[config.mk]
export PLATFORM = asap7
export DESIGN_NAME = decode_operand_stage
export DESIGN_NICKNAME = d
export VERILOG_FILES = /design/src/rtl/decode_operand_stage.sv
export SDC_FILE = /design/constraint.sdc
export NUM_CORES = 2
export LEC_CHECK = 0
export BUFFER_PORTS_ARGS = -buffer_cell BUFx2_ASAP7_75t_R
export CAP_MARGIN = 20
export CORE_ASPECT_RATIO = 0.8
export CORE_MARGIN = 1
export CORE_UTILIZATION = 39
export CORNER = TC
export DETAILED_ROUTE_END_ITERATION = 6
export PLACE_DENSITY = 0.62
export SYNTH_ARGS = -nofsm -noshare
export SYNTH_HDL_FRONTEND = slang
export SYNTH_SLANG_ARGS = --single-unit
[constraint.sdc]
# times in ps, capacitances in fF
create_clock -name clk -period 393 [get_ports clk]
set_input_delay 19.65 -clock clk [delete_from_list [all_inputs] [get_ports clk]]
set_output_delay 19.65 -clock clk [all_outputs]
set_load 5 [all_outputs]
[src/rtl/decode_operand_stage.sv]
// ---------------------------------------------------------------------------
// decode_operand_stage
//
// Purpose:
//   Decode / operand-fetch stage of the Harvard 5-instruction core.
//   - Accepts 32-bit instructions from fetch over a valid/ready handshake.
//   - Decodes the R-type (ADDU) and I-type (ADDIU) fields.
//   - Owns the 32x32 register file.
//   - Presents a registered operand bundle to the execute stage.
//   - Writeback commits every cycle, independent of the handshake. A
//     writeback in the accept cycle is forwarded into the captured operands.
//
// Ports:
//   clk, rst_n            clock, asynchronous active-low reset
//   in_valid / in_ready   fetch handshake (in_ready is combinational)
//   instr                 instruction word from fetch
//   wb_en/wb_addr/wb_data writeback port (writes to $0 are dropped)
//   out_valid / out_ready execute handshake
//   op1, op2              rs value; rt value or sign-extended imm16
//   opcode, func_code     instr[31:26], instr[5:0] (func_code 0 for ADDIU)
//   dest_addr, dest_we    destination index and its write enable
//   illegal               instruction is neither ADDU nor ADDIU
// ---------------------------------------------------------------------------
module decode_operand_stage #(
    parameter int NUM_REGS = 32,
    parameter int DATA_W   = 32
) (
    input  logic              clk,
    input  logic              rst_n,
    input  logic              in_valid,
    output logic              in_ready,
    input  logic [31:0]       instr,
    input  logic              wb_en,
    input  logic [4:0]        wb_addr,
    input  logic [DATA_W-1:0] wb_data,
    output logic              out_valid,
    input  logic              out_ready,
    output logic [DATA_W-1:0] op1,
    output logic [DATA_W-1:0] op2,
    output logic [5:0]        opcode,
    output logic [5:0]        func_code,
    output logic [4:0]        dest_addr,
    output logic              dest_we,
    output logic              illegal
);

    localparam logic [5:0] OPC_RTYPE = 6'b000000;
    localparam logic [5:0] OPC_ADDIU = 6'b001001;
    localparam logic [5:0] FUNC_ADDU = 6'b100001;

    logic [DATA_W-1:0] regs [NUM_REGS];

    logic              accept;
    logic              wb_write;
    logic [4:0]        rs;
    logic [4:0]        rt;
    logic [4:0]        rd;
    logic [5:0]        dec_opcode;
    logic [5:0]        dec_func;
    logic              is_addu;
    logic              is_addiu;
    logic [DATA_W-1:0] rs_val;
    logic [DATA_W-1:0] rt_val;
    logic [DATA_W-1:0] imm_ext;
    logic [DATA_W-1:0] d_op2;
    logic [5:0]        d_func;
    logic [4:0]        d_dest;
    logic              d_we;
    logic              d_illegal;

    // A new instruction may enter whenever the output slot is empty or is
    // being drained this cycle.
    assign in_ready = !out_valid || out_ready;
    assign accept   = in_valid && in_ready;

    // Writes to $0 are discarded here, so $0 stays zero in the array.
    // The same qualifier also gates forwarding.
    assign wb_write = wb_en && (wb_addr != 5'd0);

    assign rs         = instr[25:21];
    assign rt         = instr[20:16];
    assign rd         = instr[15:11];
    assign dec_opcode = instr[31:26];
    assign dec_func   = instr[5:0];
    assign is_addu    = (dec_opcode == OPC_RTYPE) && (dec_func == FUNC_ADDU);
    assign is_addiu   = (dec_opcode == OPC_ADDIU);
    assign imm_ext    = {{(DATA_W-16){instr[15]}}, instr[15:0]};

    // Operand read with same-cycle writeback bypass. $0 is forced to zero
    // explicitly so that it can never pick up forwarded data.
    always_comb begin
        rs_val = regs[rs];
        rt_val = regs[rt];
        if (rs == 5'd0) begin
            rs_val = '0;
        end else if (wb_write && (wb_addr == rs)) begin
            rs_val = wb_data;
        end
        if (rt == 5'd0) begin
            rt_val = '0;
        end else if (wb_write && (wb_addr == rt)) begin
            rt_val = wb_data;
        end
    end

    // Field selection. Any encoding other than ADDU or ADDIU is decoded
    // with the R-type layout and flagged as illegal, which suppresses the
    // register write.
    always_comb begin
        d_op2     = rt_val;
        d_dest    = rd;
        d_func    = dec_func;
        d_illegal = !(is_addu || is_addiu);
        if (is_addiu) begin
            d_op2  = imm_ext;
            d_dest = rt;
            d_func = 6'd0;
        end
        d_we = !d_illegal && (d_dest != 5'd0);
    end

    // Register file. Writeback commits every cycle regardless of stalls.
    always_ff @(posedge clk or negedge rst_n) begin
        if (!rst_n) begin
            for (int i = 0; i < NUM_REGS; i++) begin
                regs[i] <= '0;
            end
        end else if (wb_write) begin
            regs[wb_addr] <= wb_data;
        end
    end

    // Output bundle. It loads only on accept and holds during a stall.
    // Operands are not refreshed by later writebacks.
    always_ff @(posedge clk or negedge rst_n) begin
        if (!rst_n) begin
            out_valid <= 1'b0;
            op1       <= '0;
            op2       <= '0;
            opcode    <= '0;
            func_code <= '0;
            dest_addr <= '0;
            dest_we   <= 1'b0;
            illegal   <= 1'b0;
        end else if (accept) begin
            out_valid <= 1'b1;
            op1       <= rs_val;
            op2       <= d_op2;
            opcode    <= dec_opcode;
            func_code <= d_func;
            dest_addr <= d_dest;
            dest_we   <= d_we;
            illegal   <= d_illegal;
        end else if (out_ready) begin
            out_valid <= 1'b0;
        end
    end

endmodule

[asap7_excerpts/config.mk]
# Excerpt of asap7/config.mk
# A value set with ?= is a default, which the design's own settings replace.
export DONT_USE_CELLS          = *x1p*_ASAP7* *xp*_ASAP7*
export DONT_USE_CELLS          += SDF* ICG*
export MIN_ROUTING_LAYER       ?= M2
export MIN_CLK_ROUTING_LAYER   ?= M4
export MAX_ROUTING_LAYER       ?= M7
[asap7_excerpts/tech.lef]
# Excerpt of asap7/lef/asap7_tech_1x_201209.lef
LAYER M2
  TYPE ROUTING ;
  DIRECTION HORIZONTAL ;
  WIDTH 0.018 ;
  PITCH 0.045 0.036 ;
END M2
LAYER M3
  TYPE ROUTING ;
  DIRECTION VERTICAL ;
  PITCH 0.036 ;
  WIDTH 0.018 ;
END M3
LAYER M4
  TYPE ROUTING ;
  DIRECTION HORIZONTAL ;
  PITCH 0.048 ;
  WIDTH 0.024 ;
END M4
LAYER M5
  TYPE ROUTING ;
  DIRECTION VERTICAL ;
  PITCH 0.048 ;
  WIDTH 0.024 ;
END M5
LAYER M6
  TYPE ROUTING ;
  DIRECTION HORIZONTAL ;
  PITCH 0.064 ;
  WIDTH 0.032 ;
END M6
LAYER M7
  TYPE ROUTING ;
  DIRECTION VERTICAL ;
  PITCH 0.064 ;
  WIDTH 0.032 ;
  TYPE ROUTING ;
  DIRECTION VERTICAL ;
END M7
# Excerpt of asap7/lef/asap7sc7p5t_28_R_1x_220121a.lef
SITE asap7sc7p5t
  CLASS CORE ;
  SIZE 0.054 BY 0.270 ;
END asap7sc7p5t
[asap7_excerpts/setRC.tcl]
# Excerpt of asap7/setRC.tcl
# kohm/um and fF/um, for estimates until the routed wires are extracted.
set_layer_rc -layer M2 -resistance 4.62311E-02 -capacitance 1.84542E-01
set_layer_rc -layer M3 -resistance 3.63251E-02 -capacitance 1.53955E-01
set_layer_rc -layer M4 -resistance 2.03083E-02 -capacitance 1.89434E-01
set_layer_rc -layer M5 -resistance 1.93005E-02 -capacitance 1.71593E-01
set_layer_rc -layer M6 -resistance 1.18619E-02 -capacitance 1.76146E-01
set_layer_rc -layer M7 -resistance 1.25311E-02 -capacitance 1.47030E-01
set_wire_rc -signal -resistance 3.23151E-02 -capacitance 1.73323E-01
set_wire_rc -clock -resistance 5.13971E-02 -capacitance 1.44549E-01
[asap7_excerpts/cells.lib]
/* Excerpt of the cell library that the flow read, with its values unchanged. Cells: for some kinds
   of gate, the type with the most instances after synthesis. It also covers part of the worst setup
   path after synthesis. Some of that path's arcs have their delay table, in full. Where several
   tables fit an arc's edges, the slowest sets its delay; tables that set no delay on this path are
   left out. Further tables are examples, with their first few index points only. All files have the
   units and conditions of the first. Everything else is left out. */
/* asap7/lib/NLDM/asap7sc7p5t_AO_RVT_TT_nldm_211120.lib.gz */
library (asap7sc7p5t_AO_RVT_TT_nldm_211120) {
  delay_model : table_lookup;
  capacitive_load_unit (1,ff);
  leakage_power_unit : "1pW";
  time_unit : "1ps";
  voltage_unit : "1V";
  nom_temperature : 25;
  nom_voltage : 0.7;
  operating_conditions (PVT_0P7V_25C) {
    process : 1;
    temperature : 25;
    voltage : 0.7;
  }
  cell (AO21x1_ASAP7_75t_R) {
    area : 0.08748;
    leakage_power () {
      value : 121.333;
    }
    pin (Y) {
      direction : output;
      function : "(A1 * A2) + (B)";
    }
    pin (A1) {
      direction : input;
      capacitance : 0.556025;
    }
    pin (A2) {
      direction : input;
      capacitance : 0.57002;
    }
    pin (B) {
      direction : input;
      capacitance : 0.570737;
    }
  }
}
/* asap7/lib/NLDM/asap7sc7p5t_OA_RVT_TT_nldm_211120.lib.gz */
library (asap7sc7p5t_OA_RVT_TT_nldm_211120) {
  lu_table_template (delay_template_7x7_x1) {
    variable_1 : input_net_transition;
    variable_2 : total_output_net_capacitance;
  }
  cell (OAI21x1_ASAP7_75t_R) {
    area : 0.11664;
    pin (Y) {
      direction : output;
      function : "(!A1 * !A2) + (!B)";
      timing () {
        related_pin : "B";
        timing_sense : negative_unate;
        timing_type : combinational;
        when : "(!A1 * A2)";
        cell_rise (delay_template_7x7_x1) {
          index_1 ("5, 10, 20, 40, 80, 160, 320");
          index_2 ("0.72, 1.44, 2.88, 5.76, 11.52, 23.04, 46.08");
          values ( \
            "5.88369, 7.38164, 10.3578, 16.1743, 27.6714, 50.6539, 96.2304", \
            "7.60253, 9.22537, 12.1412, 17.976, 29.5605, 52.441, 97.9558", \
            "10.0604, 12.2765, 15.8883, 21.7398, 33.3176, 56.1454, 101.611", \
            "13.3827, 16.5399, 21.5145, 29.0774, 40.9278, 63.4128, 109.339", \
            "17.9001, 22.2885, 29.1687, 39.7426, 55.1024, 79.0053, 123.973", \
            "23.9921, 30.0369, 39.4875, 54.3169, 75.889, 107.361, 154.853", \
            "32.6278, 40.5544, 53.4187, 73.6242, 103.975, 147.918, 211.22" \
          );
        }
      }
    }
    pin (A1) {
      direction : input;
      capacitance : 1.1124;
    }
    pin (A2) {
      direction : input;
      capacitance : 0.952497;
    }
    pin (B) {
      direction : input;
      capacitance : 1.25069;
    }
  }
}
/* asap7/lib/NLDM/asap7sc7p5t_SEQ_RVT_TT_nldm_220123.lib */
library (asap7sc7p5t_SEQ_RVT_TT_nldm_220123) {
  lu_table_template (delay_template_7x7) {
    variable_1 : input_net_transition;
    variable_2 : total_output_net_capacitance;
  }
  power_lut_template (passive_power_template_7x1) {
    variable_1 : input_transition_time;
  }
  cell (DFFASRHQNx1_ASAP7_75t_R) {
    area : 0.37908;
    leakage_power () {
      value : 288.555;
    }
    pin (QN) {
      direction : output;
      function : "IQN";
      timing () {
        related_pin : "CLK";
        timing_sense : non_unate;
        timing_type : rising_edge;
        cell_fall (delay_template_7x7) {
          index_1 ("5, 10, 20, 40, 80, 160, 320");
          index_2 ("0.72, 1.44, 2.88, 5.76, 11.52, 23.04, 46.08");
          values ( \
            "52.3163, 58.133, 67.2161, 80.6453, 102.26, 141.037, 216.121", \
            "54.0278, 59.8579, 68.9454, 82.3745, 103.994, 142.767, 217.848", \
            "57.3852, 63.2169, 72.3062, 85.7377, 107.359, 146.133, 221.215", \
            "63.0432, 68.8819, 77.9739, 91.4094, 113.046, 151.79, 226.828", \
            "71.2421, 77.1001, 86.1947, 99.6339, 121.274, 160.028, 235.072", \
            "82.509, 88.3227, 97.4044, 110.844, 132.466, 171.227, 246.26", \
            "97.6352, 103.419, 112.47, 125.896, 147.549, 186.348, 261.403" \
          );
        }
      }
    }
    pin (CLK) {
      direction : input;
      capacitance : 0.462899;
      internal_power () {
        when : "(!D * !RESETN * !SETN * !QN)";
        rise_power (passive_power_template_7x1) {
          index_1 ("5, 10");
          values ( \
            "0.267014, 0.264108" \
          );
        }
      }
    }
    pin (D) {
      direction : input;
      capacitance : 0.561679;
    }
    pin (RESETN) {
      direction : input;
      capacitance : 0.73979;
    }
    pin (SETN) {
      direction : input;
      capacitance : 1.07945;
    }
    ff (IQN,IQNN) {
      clear : "!SETN";
      clocked_on : "CLK";
      next_state : "!D";
      preset : "!RESETN";
    }
  }
}
/* asap7/lib/NLDM/asap7sc7p5t_SIMPLE_RVT_TT_nldm_211120.lib.gz */
library (asap7sc7p5t_SIMPLE_RVT_TT_nldm_211120) {
  lu_table_template (delay_template_7x7_x1) {
    variable_1 : input_net_transition;
    variable_2 : total_output_net_capacitance;
  }
  cell (NAND2x1_ASAP7_75t_R) {
    area : 0.08748;
    leakage_power () {
      value : 91.2355;
    }
    pin (Y) {
      direction : output;
      function : "(!A) + (!B)";
      timing () {
        related_pin : "B";
        timing_sense : negative_unate;
        timing_type : combinational;
        cell_rise (delay_template_7x7_x1) {
          index_1 ("5, 10, 20, 40, 80, 160, 320");
          index_2 ("0.72, 1.44, 2.88, 5.76, 11.52, 23.04, 46.08");
          values ( \
            "8.419, 11.4826, 17.3441, 28.825, 51.5979, 97.0323, 187.847", \
            "10.162, 13.1686, 19.0423, 30.5922, 53.3917, 98.8044, 189.635", \
            "13.3084, 16.7799, 22.6515, 34.1504, 57.0868, 102.469, 193.251", \
            "17.7759, 22.5123, 29.8862, 41.8162, 64.6018, 110.272, 200.694", \
            "24.1527, 30.6965, 40.686, 55.8825, 79.3889, 124.63, 215.237", \
            "33.4962, 42.2914, 56.0224, 77.1194, 108.249, 155.287, 246.146", \
            "47.5216, 58.9688, 78.0247, 106.629, 149.89, 212.137, 307.112" \
          );
        }
      }
    }
    pin (A) {
      direction : input;
      capacitance : 0.990183;
    }
    pin (B) {
      direction : input;
      capacitance : 0.990331;
    }
  }
  cell (NOR2x1_ASAP7_75t_R) {
    area : 0.08748;
    leakage_power () {
      value : 82.0628;
    }
    pin (Y) {
      direction : output;
      function : "(!A * !B)";
    }
    pin (A) {
      direction : input;
      capacitance : 1.00136;
    }
    pin (B) {
      direction : input;
      capacitance : 1.01718;
    }
  }
}
# Cells and area after synthesis, for the excerpt's cell types
# cell count total_area_um2
set synth_cell_usage {}
lappend synth_cell_usage {AO21x1 1205 105.413}
lappend synth_cell_usage {DFFASRHQNx1 1076 407.890}
lappend synth_cell_usage {NOR2x1 997 87.218}
lappend synth_cell_usage {NAND2x1 862 75.408}
lappend synth_cell_usage {OAI21x1 78 9.098}
lappend synth_cell_usage {{other types (37)} 3354 310.117}
lappend synth_cell_usage {{all cells} 7572 995.143}

# Slew, load and delay along the worst setup path after synthesis
# OpenSTA, ideal clock, no wires.
dict set report synth_path_start {
  path_type {register -> register}
  launch_clock_arrival_ps 0.0
}
# cell pins edges input_transition_ps load_fF arc_delay_ps
set synth_path_arcs {}
lappend synth_path_arcs {DFFASRHQNx1 {CLK -> QN} {rise -> fall} 0.0 1.68 57.9}
lappend synth_path_arcs {OR2x2 {A -> Y} {fall -> fall} 29.5 0.53 27.3}
lappend synth_path_arcs {BUFx2 {A -> Y} {fall -> fall} 8.5 6.98 30.0}
lappend synth_path_arcs {NAND2x1 {B -> Y} {fall -> rise} 27.6 1.10 17.1}
lappend synth_path_arcs {BUFx2 {A -> Y} {rise -> rise} 18.4 5.55 30.6}
lappend synth_path_arcs {BUFx2 {A -> Y} {rise -> rise} 28.1 9.30 40.9}
lappend synth_path_arcs {BUFx2 {A -> Y} {rise -> rise} 44.3 12.05 50.6}
lappend synth_path_arcs {AOI22x1 {A2 -> Y} {rise -> fall} 56.4 1.25 20.4}
lappend synth_path_arcs {OAI21x1 {B -> Y} {fall -> rise} 25.4 0.56 10.4}
dict set report synth_path_end {
  t_arrival_ps 285.2
  required_ps 366.2
  setup_slack_ps 81.0
}

==> results by group <==
Detailed routing
  – Final ANT Viol Nets: 0
  – Vias/cell: 8.81
  – Via count: 80300
  – Detailed-route wire length per cell: 3.58 µm
  – Drt first pass iters: 5
  – Initial DRC count: 2617
  – DRC: 0
  – Final wirelength: 32.6 mm

Setup path
  – Worst reg2reg endpoint: op2[10]
  – R2r setup slk: 55 ps
  – End point of the critical path: op2[10]
  – Crit Path Max Fanout: 26
  – Top cell family by delay on the critical path: buffers and inverters
  – R2r worst-path depth: 9
  – Most common cell on crit path: AO21x1
  – Buffers & Inverters on Critical Path: 4
  – Arr. time, crit path: 419 ps
  – CP max stage delay: 67 ps
  – CP Class: flip-flop to flip-flop
  – Critical path, cell by cell: OR2x2, NAND2x1, BUFx6f, BUFx3, AO21x1, BUFx2, AO21x1, BUFx2, AO21x1
  – Crit path required time: 474 ps
  – Worst setup EP type: flip-flop
  – Slowest CP cell: BUFx3
  – CP Launch Point: out_valid
  – CP Depth: 9
  – Crit path launch type: flip-flop
  – Critical R2R Launch: out_valid

Run status
  – Status: finished, violations left
  – Failing checks: slew limit

Power and ir drop
  – Share of total power in combinational logic: 31.5%
  – Sequential share of power: 42.9%
  – Power per cell area: 10200 nW/µm²
  – Pwr Total: 11.1 mW
  – Pleak: 700 nW
  – Internal cell power: 7.45 mW
  – Max IR drop VDD: 4.63 mV
  – Switch share: 32.7%
  – Clock share of power: 25.6%
  – NetSw: 3.62 mW

Logic synthesis
  – Largest cells by area after synthesis: DFFASRHQNx1, AO21x1, OA211x2
  – Cells after Synth: 7572
  – Top-area cell type share of the netlist area: 41.0%
  – Most frequent cells after synthesis: AO21x1, DFFASRHQNx1, NOR2x1, NAND2x1, OA211x2
  – Count of different cell masters after synthesis: 42
  – Synth Flop Type: DFFASRHQNx1
  – Asr flop ratio synth: 100%
  – Register bit count reported by yosys: 1076
  – Sequential area share after synthesis: 41.0%
  – Cell Area, Synth: 995 µm²
  – Syn Area/Cell: 0.131 µm²
  – Most frequent cell after synthesis: AO21x1
  – Yosys warns: 1
  – Post-synth top area cell: DFFASRHQNx1

Placement
  – HPWL reported at the end of detailed placement: 19.8 mm
  – Gpl congestion: 0.593
  – Port Buffers: 158

Global routing
  – Grt ovf: 0
  – GRT Util Overall: 13.6%
  – Grt M4 use: 5.59%
  – First-pass GRT wire length: 45.0 mm
  – M3 usage: 26.3%
  – Largest net degree at the start of global routing: 107
  – Vias in the first global route: 65400
  – Busiest grt layer: M2
  – M2 Track Usage GR: 33.3%

Clock network
  – Clock Latency Late Sink: 103 ps
  – Post-cts resize count: 0
  – Maximum root-to-sink buffer count: 3
  – CTS tree: built
  – CTS H-tree lvls: 2
  – Reg clk slew, reported paths: 24 ps
  – CTS root buffer: BUFx16f
  – Clock net sink count: 1076
  – CTS buffer count: 56

Finish
  – Final net count: 8644
  – Area growth, synth to finish: 9.04%
  – # diodes: 0
  – Share of layout cells above drive strength 1: 22.4%

Hold path
  – Min-delay worst type: primary input to flip-flop
  – Worst hold start: wb_data[18]

STA
  – Achievable Freq: 2960 MHz
  – Worst Tran Pin Value: 425 ps
  – Tmin final: 338 ps
  – Relative slew slack: -32.9%
  – RSZ-0062 raised after global routing: false
  – Setup TNS: 0 ps
  – Slew Limit Fails: 80
  – Final Setup Violations: 0
  – Final Hold Fails: 0
  – Fin Clk Skew: 12.7 ps
  – Final period util: 85.9%

Floorplan
  – I/O pins: 159
  – # rows: 167
  – Core area: 2540 µm²
  – Die W: 58.5 µm
  – Initial Utilization: 39.1%
  – Die area: 2760 µm²
  – Die Height: 47.2 µm

Job
  – Max-Cap Viols: 0
[kinds of logic (layout without fill, tap and decap cells)]
group / after synthesis / in the layout / share of synthesized area, %
buffers and inverters: 1363 / 1328 / 8.74
AND/OR/NAND/NOR: 2689 / 2689 / 23.8
XOR/XNOR: 10 / 10 / 0.161
AO/OA/AOI/OAI: 2433 / 2433 / 26.3
flip-flops: 1076 / 1076 / 41.0
other: 1 / 1076 / 0.00440
[worst min path at each step]
| stage | to | slack, ps | cells past startpoint |
|---|---|---|---|
| after floorplan | dest_addr[0] | -2 | 0 |
| after global routing | regs[651] | 10 | 5 |
| after CTS | dest_addr[2] | 0.6 | 7 |
| after global placement | regs[492] | 30 | 1 |
| final | op1[18] | 9 | 4 |
| after detailed placement | regs[492] | 30 | 1 |
[timing repair]
action / in CTS / in global routing
endpoints found under the setup margin: 0 / 0
setup buffers: 0 / 0
hold buffers: 208 / 0
hold endpoints to repair: 1564 / 0
[metrics by stage]
| step | cell area, µm² | std cells | hold WS [ps] | utilization (%) | worst slack [ps] |
|---|---|---|---|---|---|
| 5_1_grt | 1090 | 9115 | 9.58 | 42.6 | 47.0 |
| 3_3_place_gp | 1040 | 8807 | 30.0 | 40.9 | 17.3 |
| 2_1_floorplan | 1040 | 8647 | -1.51 | - | 81.0 |
| 4_1_cts | 1090 | 9115 | 0.623 | 42.6 | 54.3 |
| 3_5_place_dp | 1040 | 8807 | 30.2 | 40.9 | 17.4 |
| 6_report | 1090 | 9115 | 8.94 | 42.6 | 55.4 |
[worst reg2reg max path: stages (launching register included)]
cell	delay (ps)
DFFASRHQNx1	66
OR2x2	34
NAND2x1	21
BUFx6f	33
BUFx3	69
AO21x1	30
BUFx2	17
AO21x1	17
BUFx2	17
AO21x1	14
[power by group through the flow]
stage	clock network [mW]	registers, mW	logic, mW
2_1_floorplan	0	4.73	2.94
6_report	2.83	4.75	3.49
3_5_place_dp	0	4.81	3.38
3_3_place_gp	0	4.80	3.35
4_1_cts	2.83	4.75	3.45
5_1_grt	2.93	4.80	3.64
[registers in the layout, summed over array words and instances, names as in the netlist]
name	count
opcode	6
op1	32
func_code	6
regs	992
out_valid	1
illegal	1
dest_addr	5
op2	32
dest_we	1
[layout make-up]
class,count,area (µm²)
Tap cell,503,14.7
Clock buffer,87,28.9
Clock inverter,13,1.09
Sequential cell,1076,408
Multi-Input combinational cell,5132,500
Tie cell,1076,47.1
Timing Repair Buffer,629,58.8
Fill cell,12300,1460
Inverter,599,26.5
[cell usage in the layout (no fill, tap or decap), types with 43 or more instances in the layout]
cell / n
OA211x2: 816
DFFASRHQNx1: 1076
BUFx24: 52
INVx1: 589
AND2x2: 158
OA31x2: 68
AND3x1: 226
OA21x2: 89
AOI22x1: 63
OR3x1: 359
AO21x1: 1205
AO221x1: 43
BUFx3: 132
NOR2x1: 997
OAI21x1: 78
NAND2x1: 862
BUFx2: 368
TIEHIx1: 1076
BUFx6f: 120
[routing by layer]
layer | wire length (µm) | share of wire [%]
M2 | 11100 | 34
M7 | 3 | 0.0092
M5 | 661 | 2.0
M3 | 14900 | 46
M4 | 5920 | 18
M6 | 12 | 0.037
No activity file was read; power rests on OpenSTA's default activity.
